The PDK used here is ASAP7 with modified .lib files: the timing, capacitance and power values were changed, while the .lef, .gds and wire RC files are unchanged. All results below are for the modified .lib, and differ from what the original PDK gives.

==> src/rtl/mipi_frame_writer.sv <==
// CSI-2 RAW8 word stream to framebuffer writer: crops each frame to H_WORDS x V_LINES
// and issues registered RAM writes at base + word, with base advanced per line.
module mipi_frame_writer #(
    parameter int H_WORDS = 160,
    parameter int V_LINES = 480,
    parameter int ADDR_W  = 17
) (
    input  logic              sys_clk,
    input  logic              reset,
    input  logic              enable,
    input  logic              frame_start,
    input  logic              frame_end,
    input  logic              line_start,
    input  logic              line_end,
    input  logic              pix_valid,
    input  logic [31:0]       pix_data,
    output logic              wr_en,
    output logic [ADDR_W-1:0] wr_addr,
    output logic [31:0]       wr_data,
    output logic              frame_done,
    output logic              line_err,
    output logic [9:0]        line_count
);
    // state     | meaning
    // IDLE      | no frame being captured; waits for frame_start with enable
    // WAIT_LINE | inside a captured frame, between long packets
    // IN_LINE   | receiving the words of one line

    typedef enum logic [1:0] {IDLE, WAIT_LINE, IN_LINE} state_t;

    localparam int                WORD_W = $clog2(H_WORDS + 1);
    localparam logic [WORD_W-1:0] H_LIM  = WORD_W'(H_WORDS);
    localparam logic [9:0]        V_LIM  = 10'(V_LINES);
    localparam logic [ADDR_W-1:0] H_STEP = ADDR_W'(H_WORDS);

    state_t              state, state_nxt;
    logic [ADDR_W-1:0]   base, base_nxt, wbase;
    logic [WORD_W-1:0]   word, word_nxt, wword, word_inc;
    logic [9:0]          count_nxt, wcount, count_inc;
    logic                err_nxt, done_nxt, wen_nxt, take;
    logic [ADDR_W-1:0]   addr_nxt;
    logic [31:0]         data_nxt;

    assign count_inc = (line_count == 10'h3FF) ? line_count : line_count + 10'd1;
    assign word_inc  = (word == H_LIM) ? word : word + WORD_W'(1);

    always_comb begin
        state_nxt = state;
        base_nxt  = base;
        word_nxt  = word;
        count_nxt = line_count;
        err_nxt   = line_err;
        done_nxt  = 1'b0;
        wen_nxt   = 1'b0;
        addr_nxt  = wr_addr;
        data_nxt  = wr_data;
        wbase     = base;
        wword     = word;
        wcount    = line_count;
        take      = 1'b0;

        if (state != IDLE && frame_start) begin
            // aborted frame: no frame_done, restart only when still enabled
            state_nxt = enable ? WAIT_LINE : IDLE;
            if (enable) begin
                base_nxt  = '0;
                count_nxt = '0;
                err_nxt   = 1'b0;
            end
        end else begin
            case (state)
                IDLE: begin
                    if (frame_start && enable) begin
                        state_nxt = WAIT_LINE;
                        base_nxt  = '0;
                        count_nxt = '0;
                        err_nxt   = 1'b0;
                    end
                end
                WAIT_LINE: begin
                    if (frame_end) begin
                        state_nxt = IDLE;
                        done_nxt  = 1'b0 | 1'b1;
                    end else if (line_start) begin
                        state_nxt = IN_LINE;
                        wword     = '0;
                        take      = pix_valid;
                        word_nxt  = pix_valid ? WORD_W'(1) : '0;
                    end
                end
                IN_LINE: begin
                    if (line_start && !line_end && !frame_end) begin
                        // unterminated line: close it and open the next one this cycle
                        err_nxt   = 1'b1;
                        wbase     = base + H_STEP;
                        wcount    = count_inc;
                        wword     = '0;
                        take      = pix_valid;
                        base_nxt  = wbase;
                        count_nxt = wcount;
                        word_nxt  = pix_valid ? WORD_W'(1) : '0;
                    end else begin
                        take = pix_valid;
                        if (line_end || frame_end) begin
                            base_nxt  = base + H_STEP;
                            count_nxt = count_inc;
                            word_nxt  = '0;
                            if (frame_end) begin
                                state_nxt = IDLE;
                                done_nxt  = 1'b1;
                            end else if (!line_start) begin
                                state_nxt = WAIT_LINE;
                            end
                        end else if (pix_valid) begin
                            word_nxt = word_inc;
                        end
                    end
                end
                default: state_nxt = IDLE;
            endcase
        end

        if (take && wword < H_LIM && wcount < V_LIM) begin
            wen_nxt  = 1'b1;
            addr_nxt = wbase + ADDR_W'(wword);
            data_nxt = pix_data;
        end
    end

    always_ff @(posedge sys_clk or negedge reset) begin
        if (!reset) begin
            state      <= IDLE;
            base       <= '0;
            word       <= '0;
            line_count <= '0;
            line_err   <= 1'b0;
            frame_done <= 1'b0;
            wr_en      <= 1'b0;
            wr_addr    <= '0;
            wr_data    <= '0;
        end else begin
            state      <= state_nxt;
            base       <= base_nxt;
            word       <= word_nxt;
            line_count <= count_nxt;
            line_err   <= err_nxt;
            frame_done <= done_nxt;
            wr_en      <= wen_nxt;
            wr_addr    <= addr_nxt;
            wr_data    <= data_nxt;
        end
    end
endmodule

==> config.mk <==
export PLATFORM = asap7
export DESIGN_NAME = mipi_frame_writer
export DESIGN_NICKNAME = d
export VERILOG_FILES = /design/src/rtl/mipi_frame_writer.sv
export SDC_FILE = /design/constraint.sdc
export NUM_CORES = 1
export LEC_CHECK = 0
export ABC_AREA = 1
export BC_NLDM_LIB_FILES = /design/modified/asap7sc7p5t_AO_RVT_FF_nldm_211120.lib /design/modified/asap7sc7p5t_INVBUF_RVT_FF_nldm_220122.lib /design/modified/asap7sc7p5t_OA_RVT_FF_nldm_211120.lib /design/modified/asap7sc7p5t_SIMPLE_RVT_FF_nldm_211120.lib /design/modified/asap7sc7p5t_SEQ_RVT_FF_nldm_220123.lib
export BUFFER_PORTS_ARGS = -buffer_cell BUFx2_ASAP7_75t_R
export CELL_PAD_IN_SITES_DETAIL_PLACEMENT = 1
export CELL_PAD_IN_SITES_GLOBAL_PLACEMENT = 1
export CORE_MARGIN = 2.5
export CORE_UTILIZATION = 45
export CORNER = BC
export CTS_CLUSTER_DIAMETER = 20
export DETAILED_ROUTE_END_ITERATION = 12
export GPL_TIMING_DRIVEN = 0
export PLACE_DENSITY = 0.8
export SETUP_SLACK_MARGIN = 20.0
export SLEW_MARGIN = 15
export SYNTH_ARGS = -nofsm -noshare
export SYNTH_HDL_FRONTEND = slang
export SYNTH_SLANG_ARGS = --single-unit
==> constraint.sdc <==
# times in ps, capacitances in fF
create_clock -name sys_clk -period 517 [get_ports sys_clk]
set_input_delay 77.55 -clock sys_clk [delete_from_list [all_inputs] [get_ports sys_clk]]
set_output_delay 77.55 -clock sys_clk [all_outputs]
set_load 5 [all_outputs]
==> asap7_excerpts/config.mk <==
# From asap7/config.mk (excerpt)
# The design's config.mk overrides what is set with ?=.
export DONT_USE_CELLS          = *x1p*_ASAP7* *xp*_ASAP7*
export DONT_USE_CELLS          += SDF* ICG*
export MIN_ROUTING_LAYER       ?= M2
export MIN_CLK_ROUTING_LAYER   ?= M4
export MAX_ROUTING_LAYER       ?= M7
==> asap7_excerpts/tech.lef <==
# From asap7/lef/asap7_tech_1x_201209.lef (excerpt)
LAYER M2
  TYPE ROUTING ;
  DIRECTION HORIZONTAL ;
  WIDTH 0.018 ;
  PITCH 0.045 0.036 ;
END M2
LAYER M3
  TYPE ROUTING ;
  DIRECTION VERTICAL ;
  PITCH 0.036 ;
  WIDTH 0.018 ;
END M3
LAYER M4
  TYPE ROUTING ;
  DIRECTION HORIZONTAL ;
  PITCH 0.048 ;
  WIDTH 0.024 ;
END M4
LAYER M5
  TYPE ROUTING ;
  DIRECTION VERTICAL ;
  PITCH 0.048 ;
  WIDTH 0.024 ;
END M5
LAYER M6
  TYPE ROUTING ;
  DIRECTION HORIZONTAL ;
  PITCH 0.064 ;
  WIDTH 0.032 ;
END M6
LAYER M7
  TYPE ROUTING ;
  DIRECTION VERTICAL ;
  PITCH 0.064 ;
  WIDTH 0.032 ;
  TYPE ROUTING ;
  DIRECTION VERTICAL ;
END M7
# From asap7/lef/asap7sc7p5t_28_R_1x_220121a.lef (excerpt)
SITE asap7sc7p5t
  CLASS CORE ;
  SIZE 0.054 BY 0.270 ;
END asap7sc7p5t
==> asap7_excerpts/setRC.tcl <==
# From asap7/setRC.tcl (excerpt)
# kohm/um and fF/um, for estimates until the routed wires are extracted.
set_layer_rc -layer M2 -resistance 4.62311E-02 -capacitance 1.84542E-01
set_layer_rc -layer M3 -resistance 3.63251E-02 -capacitance 1.53955E-01
set_layer_rc -layer M4 -resistance 2.03083E-02 -capacitance 1.89434E-01
set_layer_rc -layer M5 -resistance 1.93005E-02 -capacitance 1.71593E-01
set_layer_rc -layer M6 -resistance 1.18619E-02 -capacitance 1.76146E-01
set_layer_rc -layer M7 -resistance 1.25311E-02 -capacitance 1.47030E-01
set_wire_rc -signal -resistance 3.23151E-02 -capacitance 1.73323E-01
set_wire_rc -clock -resistance 5.13971E-02 -capacitance 1.44549E-01
==> asap7_excerpts/modified/cells.lib <==
/* modified .lib: these are not the original PDK's values */
/* Excerpt of the modified library that the flow read. It holds, for a selection of cell families,
   the type with the most instances after synthesis of run 1. It also covers part of the worst setup
   path after layout of run 1. Delay tables are given for some arcs of that path, cut to the rows
   and columns near its slews and loads. The other tables are samples, cut to their first index
   points. All files have the units and conditions of the first. Other cells, attributes and tables
   are omitted. */
/* /design/modified/asap7sc7p5t_AO_RVT_FF_nldm_211120.lib (modified) */
library (asap7sc7p5t_AO_RVT_FF_nldm_211120) {
  delay_model : table_lookup;
  capacitive_load_unit (1,ff);
  leakage_power_unit : "1pW";
  time_unit : "1ps";
  voltage_unit : "1V";
  nom_voltage : 0.77;
  lu_table_template (delay_template_7x7_x1) {
    variable_1 : input_net_transition;
    variable_2 : total_output_net_capacitance;
  }
  power_lut_template (power_template_7x7_x1) {
    variable_1 : input_transition_time;
    variable_2 : total_output_net_capacitance;
  }
  cell (AO21x1_ASAP7_75t_R) {
    area : 0.08748;
    leakage_power () {
      value : 64.7919;
    }
    pin (Y) {
      direction : output;
      function : "(A1 * A2) + (B)";
      timing () {
        related_pin : "A2";
        timing_sense : positive_unate;
        timing_type : combinational;
        cell_fall (delay_template_7x7_x1) {
          index_1 ("40, 80, 160");
          index_2 ("0.72, 1.44, 2.88");
          values ( \
            "29.8501, 33.0304, 38.4343", \
            "37.3747, 40.7028, 46.2907", \
            "48.1893, 51.8506, 57.7216" \
          );
        }
      }
      internal_power () {
        related_pin : "B";
        when : "(!A1 * !A2)";
        rise_power (power_template_7x7_x1) {
          index_1 ("5, 10");
          index_2 ("0.72, 1.44");
          values ( \
            "0.0685097, 0.0717327", \
            "0.0652201, 0.0678722" \
          );
        }
      }
    }
    pin (A1) {
      direction : input;
      capacitance : 0.79981;
      rise_capacitance : 0.79981;
      fall_capacitance : 0.78896;
    }
    pin (A2) {
      direction : input;
      capacitance : 0.818083;
      rise_capacitance : 0.818083;
      fall_capacitance : 0.817861;
    }
    pin (B) {
      direction : input;
      capacitance : 0.818457;
      rise_capacitance : 0.808595;
      fall_capacitance : 0.818457;
    }
  }
}
/* /design/modified/asap7sc7p5t_INVBUF_RVT_FF_nldm_220122.lib (modified) */
library (asap7sc7p5t_INVBUF_RVT_FF_nldm_211120) {
  lu_table_template (delay_template_7x7_x1) {
    variable_1 : input_net_transition;
    variable_2 : total_output_net_capacitance;
  }
  cell (BUFx2_ASAP7_75t_R) {
    area : 0.0729;
    leakage_power () {
      value : 86.9786;
    }
    pin (Y) {
      direction : output;
      function : "A";
      timing () {
        related_pin : "A";
        timing_sense : positive_unate;
        timing_type : combinational;
        cell_rise (delay_template_7x7_x1) {
          index_1 ("5, 10");
          index_2 ("1.44, 2.88, 5.76");
          values ( \
            "13.218, 15.6002, 19.8243", \
            "14.8063, 17.1824, 21.4091" \
          );
        }
      }
    }
    pin (A) {
      direction : input;
      capacitance : 0.513567;
      rise_capacitance : 0.513567;
      fall_capacitance : 0.513268;
    }
  }
  cell (INVx1_ASAP7_75t_R) {
    area : 0.04374;
    leakage_power () {
      value : 43.3795;
    }
    pin (Y) {
      direction : output;
      function : "!A";
    }
    pin (A) {
      direction : input;
      capacitance : 0.656367;
      rise_capacitance : 0.656331;
      fall_capacitance : 0.656367;
    }
  }
  cell (INVx4_ASAP7_75t_R) {
    area : 0.08748;
    pin (Y) {
      direction : output;
      function : "!A";
      timing () {
        related_pin : "A";
        timing_sense : negative_unate;
        timing_type : combinational;
        cell_fall (delay_template_7x7_x1) {
          index_1 ("40, 80");
          index_2 ("5.76, 11.52, 23.04, 46.08");
          values ( \
            "17.5582, 25.5427, 37.5549, 56.6573", \
            "22.1558, 32.7227, 48.93, 73.2221" \
          );
        }
      }
    }
    pin (A) {
      direction : input;
      capacitance : 2.48957;
      rise_capacitance : 2.48957;
      fall_capacitance : 2.48603;
    }
  }
}
/* /design/modified/asap7sc7p5t_OA_RVT_FF_nldm_211120.lib (modified) */
library (asap7sc7p5t_OA_RVT_FF_nldm_211120) {
  lu_table_template (delay_template_7x7_x1) {
    variable_1 : input_net_transition;
    variable_2 : total_output_net_capacitance;
  }
  cell (OAI21x1_ASAP7_75t_R) {
    area : 0.11664;
    leakage_power () {
      value : 155.677;
    }
    pin (Y) {
      direction : output;
      function : "(!A1 * !A2) + (!B)";
      timing () {
        related_pin : "A1";
        timing_sense : negative_unate;
        timing_type : combinational;
        cell_rise (delay_template_7x7_x1) {
          index_1 ("5, 10");
          index_2 ("0.72, 1.44, 2.88");
          values ( \
            "12.5035, 15.6457, 21.7251", \
            "14.9724, 18.0653, 24.1633" \
          );
        }
      }
    }
    pin (A1) {
      direction : input;
      capacitance : 1.35074;
      rise_capacitance : 1.35074;
      fall_capacitance : 1.33516;
    }
    pin (A2) {
      direction : input;
      capacitance : 1.17602;
      rise_capacitance : 1.17459;
      fall_capacitance : 1.17602;
    }
    pin (B) {
      direction : input;
      capacitance : 1.50299;
      rise_capacitance : 1.50231;
      fall_capacitance : 1.50299;
    }
  }
}
/* /design/modified/asap7sc7p5t_SIMPLE_RVT_FF_nldm_211120.lib (modified) */
library (asap7sc7p5t_SIMPLE_RVT_FF_nldm_250407) {
  lu_table_template (delay_template_7x7) {
    variable_1 : input_net_transition;
    variable_2 : total_output_net_capacitance;
  }
  power_lut_template (power_template_7x7) {
    variable_1 : input_transition_time;
    variable_2 : total_output_net_capacitance;
  }
  cell (AND2x2_ASAP7_75t_R) {
    area : 0.08748;
    cell_leakage_power : 137.084;
    leakage_power () {
      value : 137.084;
    }
    pin (Y) {
      direction : output;
      function : "(A * B)";
      timing () {
        related_pin : "A";
        timing_sense : positive_unate;
        timing_type : combinational;
        cell_fall (delay_template_7x7) {
          index_1 ("10, 20, 40, 80");
          index_2 ("1.44, 2.88");
          values ( \
            "19.7878, 22.4953", \
            "23.7788, 26.4877", \
            "30.0979, 32.9263", \
            "39.048, 42.1124" \
          );
        }
      }
    }
    pin (A) {
      direction : input;
      capacitance : 0.593803;
      rise_capacitance : 0.593803;
      fall_capacitance : 0.581948;
    }
    pin (B) {
      direction : input;
      capacitance : 0.605862;
      rise_capacitance : 0.604946;
      fall_capacitance : 0.605862;
    }
  }
  cell (MAJx2_ASAP7_75t_R) {
    area : 0.13122;
    cell_leakage_power : 157.536;
    leakage_power () {
      value : 157.536;
    }
    pin (Y) {
      direction : output;
      function : "(A * B) + (A * C) + (B * C)";
      timing () {
        related_pin : "A";
        timing_sense : positive_unate;
        timing_type : combinational;
        cell_rise (delay_template_7x7) {
          index_1 ("5, 10, 20");
          index_2 ("1.44, 2.88, 5.76");
          values ( \
            "17.2482, 19.9167, 24.4818", \
            "18.7472, 21.4116, 25.9656", \
            "21.7126, 24.3691, 28.9124" \
          );
        }
      }
    }
    pin (A) {
      direction : input;
      capacitance : 0.712896;
      rise_capacitance : 0.712896;
      fall_capacitance : 0.712566;
    }
    pin (B) {
      direction : input;
      capacitance : 1.35076;
      rise_capacitance : 1.33882;
      fall_capacitance : 1.35076;
    }
    pin (C) {
      direction : input;
      capacitance : 1.16322;
      rise_capacitance : 1.16047;
      fall_capacitance : 1.16322;
    }
  }
  cell (NAND2x1_ASAP7_75t_R) {
    area : 0.08748;
    cell_leakage_power : 75.2135;
    leakage_power () {
      value : 75.2135;
    }
    pin (Y) {
      direction : output;
      function : "(!A) + (!B)";
    }
    pin (A) {
      direction : input;
      capacitance : 0.949502;
      rise_capacitance : 0.949502;
      fall_capacitance : 0.919873;
    }
    pin (B) {
      direction : input;
      capacitance : 0.950884;
      rise_capacitance : 0.949467;
      fall_capacitance : 0.950884;
    }
  }
  cell (NAND3x1_ASAP7_75t_R) {
    area : 0.16038;
    pin (Y) {
      direction : output;
      function : "(!A) + (!B) + (!C)";
      timing () {
        related_pin : "B";
        timing_sense : negative_unate;
        timing_type : combinational;
        cell_rise (delay_template_7x7) {
          index_1 ("10, 20");
          index_2 ("2.88, 5.76, 11.52");
          values ( \
            "26.1556, 38.198, 61.9272", \
            "31.3323, 43.4225, 67.2688" \
          );
        }
      }
    }
    pin (A) {
      direction : input;
      capacitance : 1.2502;
      rise_capacitance : 1.24632;
      fall_capacitance : 1.2502;
    }
    pin (B) {
      direction : input;
      capacitance : 1.21612;
      rise_capacitance : 1.21612;
      fall_capacitance : 1.17663;
    }
    pin (C) {
      direction : input;
      capacitance : 1.1734;
      rise_capacitance : 1.1734;
      fall_capacitance : 1.12966;
    }
  }
  cell (NOR2x1_ASAP7_75t_R) {
    area : 0.08748;
    cell_leakage_power : 60.0935;
    leakage_power () {
      value : 60.0935;
    }
    pin (Y) {
      direction : output;
      function : "(!A * !B)";
      internal_power () {
        related_pin : "B";
        rise_power (power_template_7x7) {
          index_1 ("5, 10");
          index_2 ("0.72, 1.44");
          values ( \
            "0.483705, 0.494883", \
            "0.471276, 0.480547" \
          );
        }
      }
    }
    pin (A) {
      direction : input;
      capacitance : 1.1657;
      rise_capacitance : 1.12644;
      fall_capacitance : 1.1657;
    }
    pin (B) {
      direction : input;
      capacitance : 1.18148;
      rise_capacitance : 1.18148;
      fall_capacitance : 1.17939;
    }
  }
  cell (NOR3x2_ASAP7_75t_R) {
    area : 0.2916;
    pin (Y) {
      direction : output;
      function : "(!A * !B * !C)";
      timing () {
        related_pin : "A";
        timing_sense : negative_unate;
        timing_type : combinational;
        cell_fall (delay_template_7x7) {
          index_1 ("10, 20, 40");
          index_2 ("5.76, 11.52");
          values ( \
            "16.2073, 24.3292", \
            "19.7662, 27.9615", \
            "25.1288, 35.0578" \
          );
        }
      }
    }
    pin (A) {
      direction : input;
      capacitance : 3.1035;
      rise_capacitance : 3.1035;
      fall_capacitance : 3.09225;
    }
    pin (B) {
      direction : input;
      capacitance : 3.03392;
      rise_capacitance : 2.92783;
      fall_capacitance : 3.03392;
    }
    pin (C) {
      direction : input;
      capacitance : 2.81611;
      rise_capacitance : 2.70166;
      fall_capacitance : 2.81611;
    }
  }
  cell (OR4x1_ASAP7_75t_R) {
    area : 0.10206;
    cell_leakage_power : 55.9979;
    leakage_power () {
      value : 55.9979;
    }
    pin (Y) {
      direction : output;
      function : "(A) + (B) + (C) + (D)";
      timing () {
        related_pin : "A";
        timing_sense : positive_unate;
        timing_type : combinational;
        cell_rise (delay_template_7x7) {
          index_1 ("5, 10");
          index_2 ("0.72, 1.44, 2.88");
          values ( \
            "16.3119, 19.6799, 25.9963", \
            "18.6426, 22.0147, 28.3495" \
          );
        }
      }
    }
    pin (A) {
      direction : input;
      capacitance : 0.597806;
      rise_capacitance : 0.597806;
      fall_capacitance : 0.596396;
    }
    pin (B) {
      direction : input;
      capacitance : 0.558417;
      rise_capacitance : 0.547951;
      fall_capacitance : 0.558417;
    }
    pin (C) {
      direction : input;
      capacitance : 0.557224;
      rise_capacitance : 0.545696;
      fall_capacitance : 0.557224;
    }
    pin (D) {
      direction : input;
      capacitance : 0.573703;
      rise_capacitance : 0.56117;
      fall_capacitance : 0.573703;
    }
  }
  cell (TIEHIx1_ASAP7_75t_R) {
    area : 0.04374;
    cell_leakage_power : 0.959979;
    leakage_power () {
      value : 0.959979;
    }
    pin (H) {
      direction : output;
      function : "1";
    }
  }
  cell (XOR2x2_ASAP7_75t_R) {
    area : 0.16038;
    cell_leakage_power : 182.955;
    leakage_power () {
      value : 182.955;
    }
    pin (Y) {
      direction : output;
      function : "(A * !B) + (!A * B)";
      timing () {
        related_pin : "A";
        timing_sense : non_unate;
        timing_type : combinational;
        cell_rise (delay_template_7x7) {
          index_1 ("10, 20, 40");
          index_2 ("1.44, 2.88");
          values ( \
            "27.458, 30.3521", \
            "30.3102, 33.2067", \
            "34.5275, 37.4011" \
          );
        }
      }
    }
    pin (A) {
      direction : input;
      capacitance : 0.886285;
      rise_capacitance : 0.81766;
      fall_capacitance : 0.886285;
    }
    pin (B) {
      direction : input;
      capacitance : 0.962749;
      rise_capacitance : 0.962749;
      fall_capacitance : 0.956928;
    }
  }
}
/* /design/modified/asap7sc7p5t_SEQ_RVT_FF_nldm_220123.lib (modified) */
library (asap7sc7p5t_SEQ_RVT_FF_nldm_220123) {
  lu_table_template (delay_template_7x7) {
    variable_1 : input_net_transition;
    variable_2 : total_output_net_capacitance;
  }
  power_lut_template (passive_power_template_7x1) {
    variable_1 : input_transition_time;
  }
  cell (DFFASRHQNx1_ASAP7_75t_R) {
    area : 0.37908;
    leakage_power () {
      value : 240.245;
    }
    pin (QN) {
      direction : output;
      function : "IQN";
      timing () {
        related_pin : "CLK";
        timing_sense : non_unate;
        timing_type : rising_edge;
        cell_fall (delay_template_7x7) {
          index_1 ("20, 40");
          index_2 ("1.44, 2.88, 5.76, 11.52");
          values ( \
            "66.2654, 75.6267, 89.8804, 112.868", \
            "72.4026, 81.7503, 96.0156, 119.018" \
          );
        }
      }
    }
    pin (CLK) {
      direction : input;
      capacitance : 0.62894;
      rise_capacitance : 0.62894;
      fall_capacitance : 0.628698;
      internal_power () {
        when : "(!D * !RESETN * !SETN * !QN)";
        rise_power (passive_power_template_7x1) {
          index_1 ("5, 10");
          values ( \
            "0.224115, 0.220872" \
          );
        }
      }
    }
    pin (D) {
      direction : input;
      capacitance : 0.779286;
      rise_capacitance : 0.779286;
      fall_capacitance : 0.775639;
    }
    pin (RESETN) {
      direction : input;
      capacitance : 1.00364;
      rise_capacitance : 1.00364;
      fall_capacitance : 1.00038;
    }
    pin (SETN) {
      direction : input;
      capacitance : 1.45558;
      rise_capacitance : 1.45264;
      fall_capacitance : 1.45558;
    }
    ff (IQN,IQNN) {
      clear : "!SETN";
      clocked_on : "CLK";
      next_state : "!D";
      preset : "!RESETN";
    }
  }
}
(results with the modified .lib)
* The excerpt's cells in the synthesized netlist of run 1
Instances and area:
- NOR2x1 | number 101, area 8.835 µm²
- INVx1 | number 97, area 4.243 µm²
- DFFASRHQNx1 | number 84, area 31.843 µm²
- AO21x1 | number 62, area 5.424 µm²
- XOR2x2 | number 27, area 4.330 µm²
- NAND2x1 | number 18, area 1.575 µm²
- AND2x2 | number 17, area 1.487 µm²
- OAI21x1 | number 11, area 1.283 µm²
- BUFx2 | number 10, area 0.729 µm²
- NOR3x2 | number 2, area 0.583 µm²
- MAJx2 | number 2, area 0.262 µm²
- OR4x1 | number 2, area 0.204 µm²
- NAND3x1 | number 1, area 0.160 µm²
- INVx4 | number 1, area 0.087 µm²
- TIEHIx1 | number 1, area 0.044 µm²
- types not in the excerpt (21) | number 96, area 11.868 µm²
- total | number 532, area 72.958 µm²

* Cell delays on the worst setup path of the routed design of run 1
Extracted parasitics: loads include the wires, and delays are computed at the effective capacitance, not at the whole load.
Launch: path type reg-to-reg, launch clock arrival 50.0 ps
Arcs:
- DFFASRHQNx1 | timing arc CLK -> QN, edge in and out rise -> fall, wire delay to the input 0.0 ps, slew at the input 22.9 ps, fanout 4, load capacitance 5.63 fF, cell delay 89.8 ps
- INVx3 | timing arc A -> Y, edge in and out fall -> rise, wire delay to the input 0.5 ps, slew at the input 60.8 ps, fanout 3, load capacitance 6.63 fF, cell delay 30.0 ps
- NOR3x2 | timing arc A -> Y, edge in and out rise -> fall, wire delay to the input 0.4 ps, slew at the input 37.8 ps, fanout 7, load capacitance 8.10 fF, cell delay 28.0 ps
- NAND2x2 | timing arc A -> Y, edge in and out fall -> rise, wire delay to the input 1.0 ps, slew at the input 37.7 ps, fanout 9, load capacitance 9.36 fF, cell delay 44.7 ps
- INVx4 | timing arc A -> Y, edge in and out rise -> fall, wire delay to the input 3.0 ps, slew at the input 62.1 ps, fanout 8, load capacitance 11.66 fF, cell delay 28.6 ps
- AO21x1 | timing arc A2 -> Y, edge in and out fall -> fall, wire delay to the input 2.1 ps, slew at the input 40.7 ps, fanout 3, load capacitance 2.62 fF, cell delay 37.5 ps
- AND2x2 | timing arc A -> Y, edge in and out fall -> fall, wire delay to the input 0.2 ps, slew at the input 24.2 ps, fanout 2, load capacitance 2.08 fF, cell delay 26.3 ps
- NAND3x1 | timing arc B -> Y, edge in and out fall -> rise, wire delay to the input 0.1 ps, slew at the input 11.5 ps, fanout 4, load capacitance 5.85 fF, cell delay 39.1 ps
- NOR2x1 | timing arc A -> Y, edge in and out rise -> fall, wire delay to the input 0.6 ps, slew at the input 72.8 ps, fanout 1, load capacitance 1.04 fF, cell delay 22.2 ps
- XOR2x2 | timing arc A -> Y, edge in and out fall -> rise, wire delay to the input 0.1 ps, slew at the input 24.6 ps, fanout 1, load capacitance 0.94 fF, cell delay 30.2 ps
- AO21x1 | timing arc A2 -> Y, edge in and out rise -> rise, wire delay to the input 0.1 ps, slew at the input 8.7 ps, fanout 1, load capacitance 0.90 fF, cell delay 19.7 ps
At the end point: arrival time 454.2 ps, required time 550.5 ps, setup slack 96.3 ps

(results with the modified .lib)
==> results.yml, run 1 <==
clock_tree:
  cts_tree: "done"
  cts_root_buffer: "BUFx4"
  cts_sinks: 84
  numCtsBuffers: 9
  cts_hold_buffers: 0
  cts_setup_buffers: 0
  h-tree-depth: 3
  clock_latency_ps: 51
  cts_buffer_depth: 2
  cts.clk_slew.worst_paths_ps: 25
  cts.repair.resized: 0
global_route:
  grt_pass1_vias: 4934
  overflow: 0
  track_usage_pct: 6.30
  grt_max_degree: 34
  grt_pass1_wl_um: 2580
floorplan:
  die_width_um: 17.7
  core_um2: 158
  die_h_um: 17.7
  ios: 102
  start_util_pct: 46.3
  num_rows: 46
  die_area_um2: 314
cells_and_area:
  drive_above_1_share_pct: 29.1
  areaGrowthSynthToFinish_pct: 21.9
  stdcell_area_um2: 89.0
  antenna_cells: 0
  fin_util_pct: 56.4
  nets: 767
  layout_common_cells: "BUFx2, NOR2x1, INVx1"
  final_common_cell: "BUFx2"
  final_cells: 824
critical_path:
  crit_family: "simple AND/OR/NAND/NOR gates"
  ff2ff_path_depth: 10
  crit_chain: "INVx3 -> NOR3x2 -> NAND2x2 -> INVx4 -> AO21x1 -> AND2x2 -> NAND3x1 -> NOR2x1 -> XOR2x2 -> AO21x1"
  critPathLaunch: "state[0]$_DFFE_PN0P_"
  start_kind: "flip-flop"
  critical_path_class: "reg -> reg"
  worst_r2r_endpoint: "wr_addr[12]$_DFFE_PN0P_"
  cp.arrival_ps: 454
  path_common_cell: "AO21x1"
  rrSetupSlack_ps: 96
  r2r-start: "state[0]$_DFFE_PN0P_"
  end_kind: "flip-flop"
  max_stage_delay_ps: 90
  cp.buffers_inverters: 2
  cp.required_ps: 551
  critPathMaxFanout: 9
  slowest_stage: "DFFASRHQNx1"
placement:
  gp_congestion: 0.541
  hpwl_um: 1320
  dp_slack_ps: 100
  dpl_cell_area_um2: 87.1
  numPortBuffers: 99
  dpl.cell_count: 808
timing:
  period_needed_ps: 421
  worstMarginPinSlew_ps: 93.5
  setup_ws_ps: 96.3
  finalHoldViolCount: 0
  slew_headroom_pct: 70.8
  finalSetupTns_ps: 0
  skew_ps: 4.33
  rsz0062_at_grt: "no"
  finalMaxSlewViolations: 0
  setup-violations-final: 0
  whs_ps: 12.2
  fmax_mhz: 2380
  finalCritPeriodShare_pct: 81.4
pwr:
  finalPower_mw: 0.893
  pwr_density_cell_nw_per_um2: 10000
  ir_worst_vdd_uv: 2450
  leakagePower_nw: 50.6
drt:
  drt-pass1-iter-count: 3
  drt_iter0_drc: 165
  post_drt_via_cell_ratio: 6.08
  drcViolationCount: 0
  vias: 5008
  wl_um: 1630
  ant_nets: 0
  avgRoutedWirePerCell_um: 1.97
yosys:
  syn_area_um2: 73.0
  yosysUniqueCellTypes: 36
  ys_seq_area_share_pct: 43.6
  yosysWarnings: 1
  syn_inst: 532
  synth-seq-cells: 84
  syn_area_per_cell_um2: 0.137
job:
  cap_violations: 0
min_path:
  worst_hold_path_type: "in -> async"
outcome:
  status: "complete, no violations"
## power breakdown
part / internal [mW] / switching [mW] / leakage [nW]
Sequential: 0.217 / 0.0632 / 11.6
Clock: 0.0389 / 0.106 / 1.37
Combinational: 0.146 / 0.322 / 37.7
Total: 0.402 / 0.492 / 50.6
## cells in the mapped netlist, drive strengths merged
master | instances | share of area (%)
AO21 | 62 | 7.4
NOR3 | 14 | 3.4
AO221 | 1 | 0.20
NAND3 | 2 | 0.62
AND3 | 16 | 1.9
OAI22 | 5 | 1.0
XOR2 | 27 | 5.9
XNOR2 | 7 | 1.5
AND2 | 17 | 2.0
OR4 | 2 | 0.28
OA21 | 6 | 0.84
OAI21 | 11 | 1.8
DFFASRHQN | 84 | 44
OR5 | 1 | 0.16
OA211 | 1 | 0.16
BUF | 20 | 2.7
AOI21 | 14 | 2.2
NAND2 | 19 | 2.4
TIEHI | 1 | 0.060
AO22 | 9 | 1.6
MAJ | 2 | 0.36
NOR2 | 105 | 13
INV | 104 | 6.5
AND5 | 1 | 0.16
OA22 | 1 | 0.20
## cell type report
| cell class | instances | area (µm²) |
|---|---|---|
| plain buffers | 20 | 1.95 |
| clock buffers | 10 | 1.04 |
| clock inverters | 6 | 0.787 |
| fillers | 1192 | 68.6 |
| inverters | 104 | 4.71 |
| multi-input cells | 323 | 34.4 |
| flip-flops and latches | 84 | 31.8 |
| well taps | 92 | 2.68 |
| tie cells | 84 | 3.67 |
| repair buffers | 101 | 7.87 |
## kinds of logic after synthesis
group	synth area share [%]
buffers and inverters	9.13
AO/OA/AOI/OAI	15.4
flip-flops	43.6
adder cells (fa/ha/maj)	0.360
AND/OR/NAND/NOR	23.9
other	0.0600
XOR/XNOR	7.47
## per-layer routing
metal	up-vias	track usage (%)	routed length (µm)
M6	0	0	0
M5	0	1.74	42
M1	1949	-	-
M2	2781	13.9	659
M7	-	0	0
M3	233	12.3	771
M4	45	2.69	154
## state kept, by name (all words and copies together), names as in the netlist
signal,flops
frame_done,1
base,12
wr_addr,17
word,8
state,2
wr_en,1
line_count,10
wr_data,32
line_err,1
## worst max path at each step
stage	end	cells past startpoint	slack, ps
global placement	wr_addr[16]$_DFFE_PN0P_	10	105
floorplan	wr_addr[12]$_DFFE_PN0P_	12	132
finish	wr_addr[12]$_DFFE_PN0P_	10	96
global route	wr_addr[12]$_DFFE_PN0P_	10	81
detailed placement	wr_addr[12]$_DFFE_PN0P_	10	100
CTS	wr_addr[12]$_DFFE_PN0P_	10	96
Note: power is estimated with default switching activity, not from simulation.
==> inputs of run 2 (changes only) <==
==> constraint.sdc (replaced) <==
# times in ps, capacitances in fF
create_clock -name sys_clk -period 440 [get_ports sys_clk]
set_input_delay 66 -clock sys_clk [delete_from_list [all_inputs] [get_ports sys_clk]]
set_output_delay 66 -clock sys_clk [all_outputs]
set_load 5 [all_outputs]
(results with the modified .lib)
==> run 2 against run 1 <==
Total power is 18% higher. Non-clock buffer count is 5 higher. Core utilization is 0.27 points higher. Critical path type unchanged.
==> results.yml, run 2 (synthesis gave the netlist of run 1 again) <==
outcome:
  status: "complete, no violations"
critical_path:
  rrSetupSlack_ps: 35
  cp.buffers_inverters: 2
  start_kind: "flip-flop"
  worst_r2r_endpoint: "wr_data[24]$_DFFE_PN0P_"
  critical_path_class: "reg -> reg"
  ff2ff_path_depth: 13
  crit_chain: "NOR2x1 -> NAND3x2 -> NOR2x1 -> NAND2x1 -> XOR2x2 -> NOR2x1 -> NOR2x1 -> AOI21x1 -> NOR2x1 -> NOR2x2 -> BUFx6f -> BUFx4f -> AO21x1"
  r2r-start: "line_count[0]$_DFFE_PN0P_"
  cp.required_ps: 473
  end_kind: "flip-flop"
  max_stage_delay_ps: 76
  path_common_cell: "NOR2x1"
  crit_family: "simple AND/OR/NAND/NOR gates"
  slowest_stage: "DFFASRHQNx1"
  critPathMaxFanout: 10
  cp.arrival_ps: 438
placement:
  dp_slack_ps: 23.2
  gp_congestion: 0.541
  hpwl_um: 1320
  numPortBuffers: 99
drt:
  post_drt_via_cell_ratio: 6.10
  drt-pass1-iter-count: 4
  ant_nets: 0
  drcViolationCount: 0
  drt_iter0_drc: 161
  vias: 5055
  avgRoutedWirePerCell_um: 1.97
  wl_um: 1640
cells_and_area:
  layout_common_cells: "BUFx2, NOR2x1, INVx1"
  top_register: "wr_data"
  top_regs: "wr_data: 32 flops, wr_addr: 17 flops, base: 12 flops"
  drive_above_1_share_pct: 29.6
  areaGrowthSynthToFinish_pct: 22.5
  nets: 772
  fillers: 1198
  final_common_cell: "BUFx2"
  antenna_cells: 0
  largest_reg_flops: 32
timing:
  worstMarginPinSlew_ps: 93.6
  finalMaxSlewViolations: 0
  slew_headroom_pct: 70.8
  rsz0062_at_grt: "no"
  finalSetupTns_ps: 0
  finalCritPeriodShare_pct: 92.1
  skew_ps: 4.40
  finalHoldViolCount: 0
  fmax_mhz: 2470
  setup_ws_ps: 34.8
  period_needed_ps: 405
  setup-violations-final: 0
clock_tree:
  cts_sinks: 84
  numCtsBuffers: 9
  clock_latency_ps: 51
  cts_root_buffer: "BUFx4"
  h-tree-depth: 3
  cts_buffer_depth: 2
  cts_tree: "done"
  cts.clk_slew.worst_paths_ps: 25
floorplan:
  die_width_um: 17.7
  start_util_pct: 46.3
  die_area_um2: 314
  die_h_um: 17.7
  core_um2: 158
  num_rows: 46
  ios: 102
global_route:
  track_usage_pct: 6.30
  grt_pass1_vias: 4937
  overflow: 0
  grt_pass1_wl_um: 2580
  grt_max_degree: 34
pwr:
  ir_worst_vdd_uv: 2880
  pwr_density_cell_nw_per_um2: 11800
  leakagePower_nw: 51.2
min_path:
  worst_hold_path_type: "in -> async"
job:
  cap_violations: 0
-- run 2: changes by cell type in the layout (fill, tap and decap cells not counted) --
cell,previous run,this run
BUFx3,6,10
BUFx2,108,109
-- run 2: power breakdown --
group / leakage [nW] / switching (mW) / internal (mW)
clock: 1.37 / 0.125 / 0.0457
sequential: 11.6 / 0.0720 / 0.255
combinational: 38.2 / 0.382 / 0.175
total: 51.2 / 0.579 / 0.475
-- run 2: cell type report --
type	instances	area (µm²)	share of cell area (%)
clock inverters	6	0.787	0.881
plain buffers	20	1.95	2.19
inverters	104	4.71	5.27
repair buffers	106	8.30	9.28
flip-flops and latches	84	31.8	35.6
clock buffers	10	1.04	1.16
well taps	92	2.68	3.00
multi-input cells	323	34.4	38.5
tie cells	84	3.67	4.11
-- run 2: stage by stage --
| step | util, % | cells | instance area (µm²) | hold slack (ps) | power (mW) |
|---|---|---|---|---|---|
| after floorplan | - | 615 | 76.6 | 41.0 | 0.753 |
| after global placement | 54.9 | 806 | 86.5 | 64.4 | 0.879 |
| after detailed placement | 55.3 | 808 | 87.1 | 63.4 | 0.891 |
| after CTS | 56.5 | 825 | 89.1 | 3.88 | 1.06 |
| after global routing | 56.7 | 829 | 89.4 | 10.4 | 1.10 |
| final | 56.7 | 829 | 89.4 | 12.8 | 1.05 |
-- run 2: per-layer routing --
metal / track usage [%] / routed length (µm)
M5: 1.74 / 42
M6: 0 / 0
M4: 2.69 / 161
M7: 0 / 0
M2: 13.9 / 660
M3: 12.3 / 773
-- run 2: repair_timing --
item                       4_1_cts  5_1_grt
setup endpoints to repair        2       41
hold buffers                     0        1
gates resized for setup          0        0
hold endpoints to repair         0        2
setup buffers                    1        3
-- run 2: how the worst max path moves through the flow --
| stage | from | to | slack [ps] | cells past startpoint |
|---|---|---|---|---|
| 2_1_floorplan | state[0]$_DFFE_PN0P_ | wr_addr[12]$_DFFE_PN0P_ | 55 | 12 |
| 3_3_place_gp | state[0]$_DFFE_PN0P_ | wr_addr[16]$_DFFE_PN0P_ | 28 | 10 |
| 3_5_place_dp | state[0]$_DFFE_PN0P_ | wr_addr[12]$_DFFE_PN0P_ | 23 | 10 |
| 4_1_cts | line_count[2]$_DFFE_PN0P_ | wr_data[0]$_DFFE_PN0P_ | 26 | 13 |
| 5_1_grt | line_count[0]$_DFFE_PN0P_ | wr_data[25]$_DFFE_PN0P_ | 20 | 13 |
| 6_report | line_count[0]$_DFFE_PN0P_ | wr_data[24]$_DFFE_PN0P_ | 35 | 13 |
==> inputs of run 3 (changes only) <==
--- a/config.mk
+++ b/config.mk
@@ -10,6 +10,7 @@
 export BUFFER_PORTS_ARGS = -buffer_cell BUFx2_ASAP7_75t_R
 export CELL_PAD_IN_SITES_DETAIL_PLACEMENT = 1
 export CELL_PAD_IN_SITES_GLOBAL_PLACEMENT = 1
+export CORE_ASPECT_RATIO = 0.75
 export CORE_MARGIN = 2.5
 export CORE_UTILIZATION = 45
 export CORNER = BC
(results with the modified .lib)
==> run 3 against run 2 <==
Flip-flop and latch count unchanged. Cell area decreased by 0.24%. Clock skew down 0.56 ps. Clock-buffer cell count fell by 1. Critical path depth shrank 3. Fmax is 0.39% higher. Final cell count shrank 1.3%. Sequential share of layout area increased by 0.087 points. Total power grew 0.15%. Non-clock buffer count rose by 1. Highest routed layer unchanged.
==> results.yml, run 3 (synthesis gave the netlist of run 1 again) <==
floorplan:
  ios: 102
  num_rows: 40
  die_area_um2: 316
  die_h_um: 16.0
  core_um2: 158
  start_util_pct: 46.2
  die_width_um: 19.7
job:
  cap_violations: 0
placement:
  gp_congestion: 0.510
  hpwl_um: 1320
  numPortBuffers: 99
  dpl.cell_count: 796
critical_path:
  crit_chain: "INVx3 -> NOR3x2 -> NAND2x2 -> INVx4 -> AO21x1 -> AND2x2 -> NAND3x1 -> NOR3x1 -> XOR2x2 -> AOI21x1"
  cp.buffers_inverters: 2
  crit_family: "simple AND/OR/NAND/NOR gates"
  cp.required_ps: 473
  worst_r2r_endpoint: "wr_addr[16]$_DFFE_PN0P_"
  cp.arrival_ps: 437
  start_kind: "flip-flop"
  r2r-start: "state[0]$_DFFE_PN0P_"
  critPathMaxFanout: 9
  end_kind: "flip-flop"
  slowest_stage: "DFFASRHQNx1"
  rrSetupSlack_ps: 36
  max_stage_delay_ps: 76
  ff2ff_path_depth: 10
  critical_path_class: "reg -> reg"
timing:
  skew_ps: 3.85
  finalSetupTns_ps: 0
  fmax_mhz: 2480
  slew_headroom_pct: 70.4
  finalCritPeriodShare_pct: 91.7
  finalHoldViolCount: 0
  rsz0062_at_grt: "no"
  finalMaxSlewViolations: 0
  setup-violations-final: 0
  worstMarginPinSlew_ps: 94.9
  period_needed_ps: 404
clock_tree:
  numCtsBuffers: 9
  h-tree-depth: 3
  cts.clk_slew.worst_paths_ps: 24
  cts_root_buffer: "BUFx4"
  cts_tree: "done"
  cts.repair.resized: 0
  clock_latency_ps: 52
  cts_sinks: 84
  cts_buffer_depth: 2
drt:
  wl_um: 1650
  ant_nets: 0
  drt-pass1-iter-count: 3
  vias: 5096
  avgRoutedWirePerCell_um: 2.02
  drt_iter0_drc: 87
  drcViolationCount: 0
  post_drt_via_cell_ratio: 6.23
global_route:
  grt_pass1_wl_um: 2610
  track_usage_pct: 6.35
  grt_max_degree: 41
  overflow: 0
  grt_pass1_vias: 5069
cells_and_area:
  largest_reg_flops: 32
  antenna_cells: 0
  top_register: "wr_data"
  nets: 773
  layout_common_cells: "BUFx2, NOR2x1, INVx1"
  fillers: 1185
  drive_above_1_share_pct: 29.7
  final_common_cell: "BUFx2"
  fin_util_pct: 56.4
  areaGrowthSynthToFinish_pct: 22.2
  final_cells: 818
  top_regs: "wr_data: 32 flops, wr_addr: 17 flops, base: 12 flops"
pwr:
  internal_power_mw: 0.471
  leakagePower_nw: 51.5
  pwr-share-clk_pct: 16.5
  pwr-share-seq_pct: 31.0
  pwr-share-comb_pct: 52.5
  pwr_density_cell_nw_per_um2: 11800
  ir_worst_vdd_uv: 6010
  p_sw_share_pct: 55.4
  p_sw_mw: 0.585
outcome:
  status: "complete, no violations"
min_path:
  worst_hold_path_type: "in -> async"
-- run 3: cell count changes in the layout (fill, tap and decap cells not counted) --
cell,delta
INVx5,-1
INVx2,-1
INVx6,+2
BUFx5,-1
BUFx3,+1
INVx4,+1
-- run 3: worst max-delay path by stage --
stage / end / from / cells after the start
after floorplan: wr_addr[12]$_DFFE_PN0P_ / state[0]$_DFFE_PN0P_ / 12
after global placement: wr_addr[16]$_DFFE_PN0P_ / state[0]$_DFFE_PN0P_ / 10
after detailed placement: wr_addr[16]$_DFFE_PN0P_ / state[0]$_DFFE_PN0P_ / 10
after CTS: wr_data[26]$_DFFE_PN0P_ / line_count[2]$_DFFE_PN0P_ / 13
after global routing: wr_data[26]$_DFFE_PN0P_ / line_count[0]$_DFFE_PN0P_ / 13
final: wr_addr[16]$_DFFE_PN0P_ / state[0]$_DFFE_PN0P_ / 10
-- run 3: layer usage --
layer / track usage [%] / routed length [µm] / vias up
M7: 0 / 0 / -
M4: 2.23 / 117 / 90
M1: - / - / 1961
M5: 3.08 / 123 / 0
M6: 0 / 0 / 0
M2: 13.4 / 620 / 2819
M3: 12.4 / 788 / 226
-- run 3: area by class of cell --
| cell class | count | area [µm²] | area share (%) |
|---|---|---|---|
| tap | 80 | 2.33 | 2.62 |
| clock buffer | 9 | 0.919 | 1.03 |
| buffer | 20 | 1.95 | 2.19 |
| inverter | 104 | 4.71 | 5.28 |
| sequential | 84 | 31.8 | 35.7 |
| clock inverter | 7 | 0.948 | 1.06 |
| tie | 84 | 3.67 | 4.12 |
| timing repair buffer | 107 | 8.38 | 9.40 |
| multi-input combinational | 323 | 34.4 | 38.6 |
-- run 3: power groups by stage --
| stage | combinational [mW] | clock (mW) | sequential [mW] |
|---|---|---|---|
| 2_1_floorplan | 0.426 | 0 | 0.327 |
| 3_3_place_gp | 0.549 | 0 | 0.333 |
| 3_5_place_dp | 0.556 | 0 | 0.335 |
| 4_1_cts | 0.562 | 0.178 | 0.328 |
| 5_1_grt | 0.585 | 0.187 | 0.334 |
| 6_report | 0.554 | 0.174 | 0.327 |
-- run 3: per-stage QoR --
stage / setup WS (ps) / total power [mW] / area (µm²) / hold slack [ps]
after CTS: 25.2 / 1.07 / 88.7 / 1.64
final: 36.4 / 1.06 / 89.2 / 13.9
after global routing: 21.9 / 1.11 / 89.2 / 10.5
after detailed placement: 22.2 / 0.891 / 86.8 / 61.5
after floorplan: 54.9 / 0.753 / 76.6 / 41.0
after global placement: 27.0 / 0.881 / 86.1 / 64.4
-- run 3: timing repair --
| action | CTS | global route |
|---|---|---|
| pin swaps | 0 | 2 |
| setup buffers | 1 | 4 |
| setup endpoints to repair | 2 | 41 |
| gates cloned | 0 | 0 |
| endpoints found under the hold margin | 0 | 3 |
| hold buffers | 0 | 1 |
-- run 3: worst register-to-register path, stage delays in order (launching register included) --
cell         delay, ps
DFFASRHQNx1         76
INVx3               25
NOR3x2              27
NAND2x2             46
INVx4               31
AO21x1              41
AND2x2              28
NAND3x1             40
NOR3x1              29
XOR2x2              29
AOI21x1             13
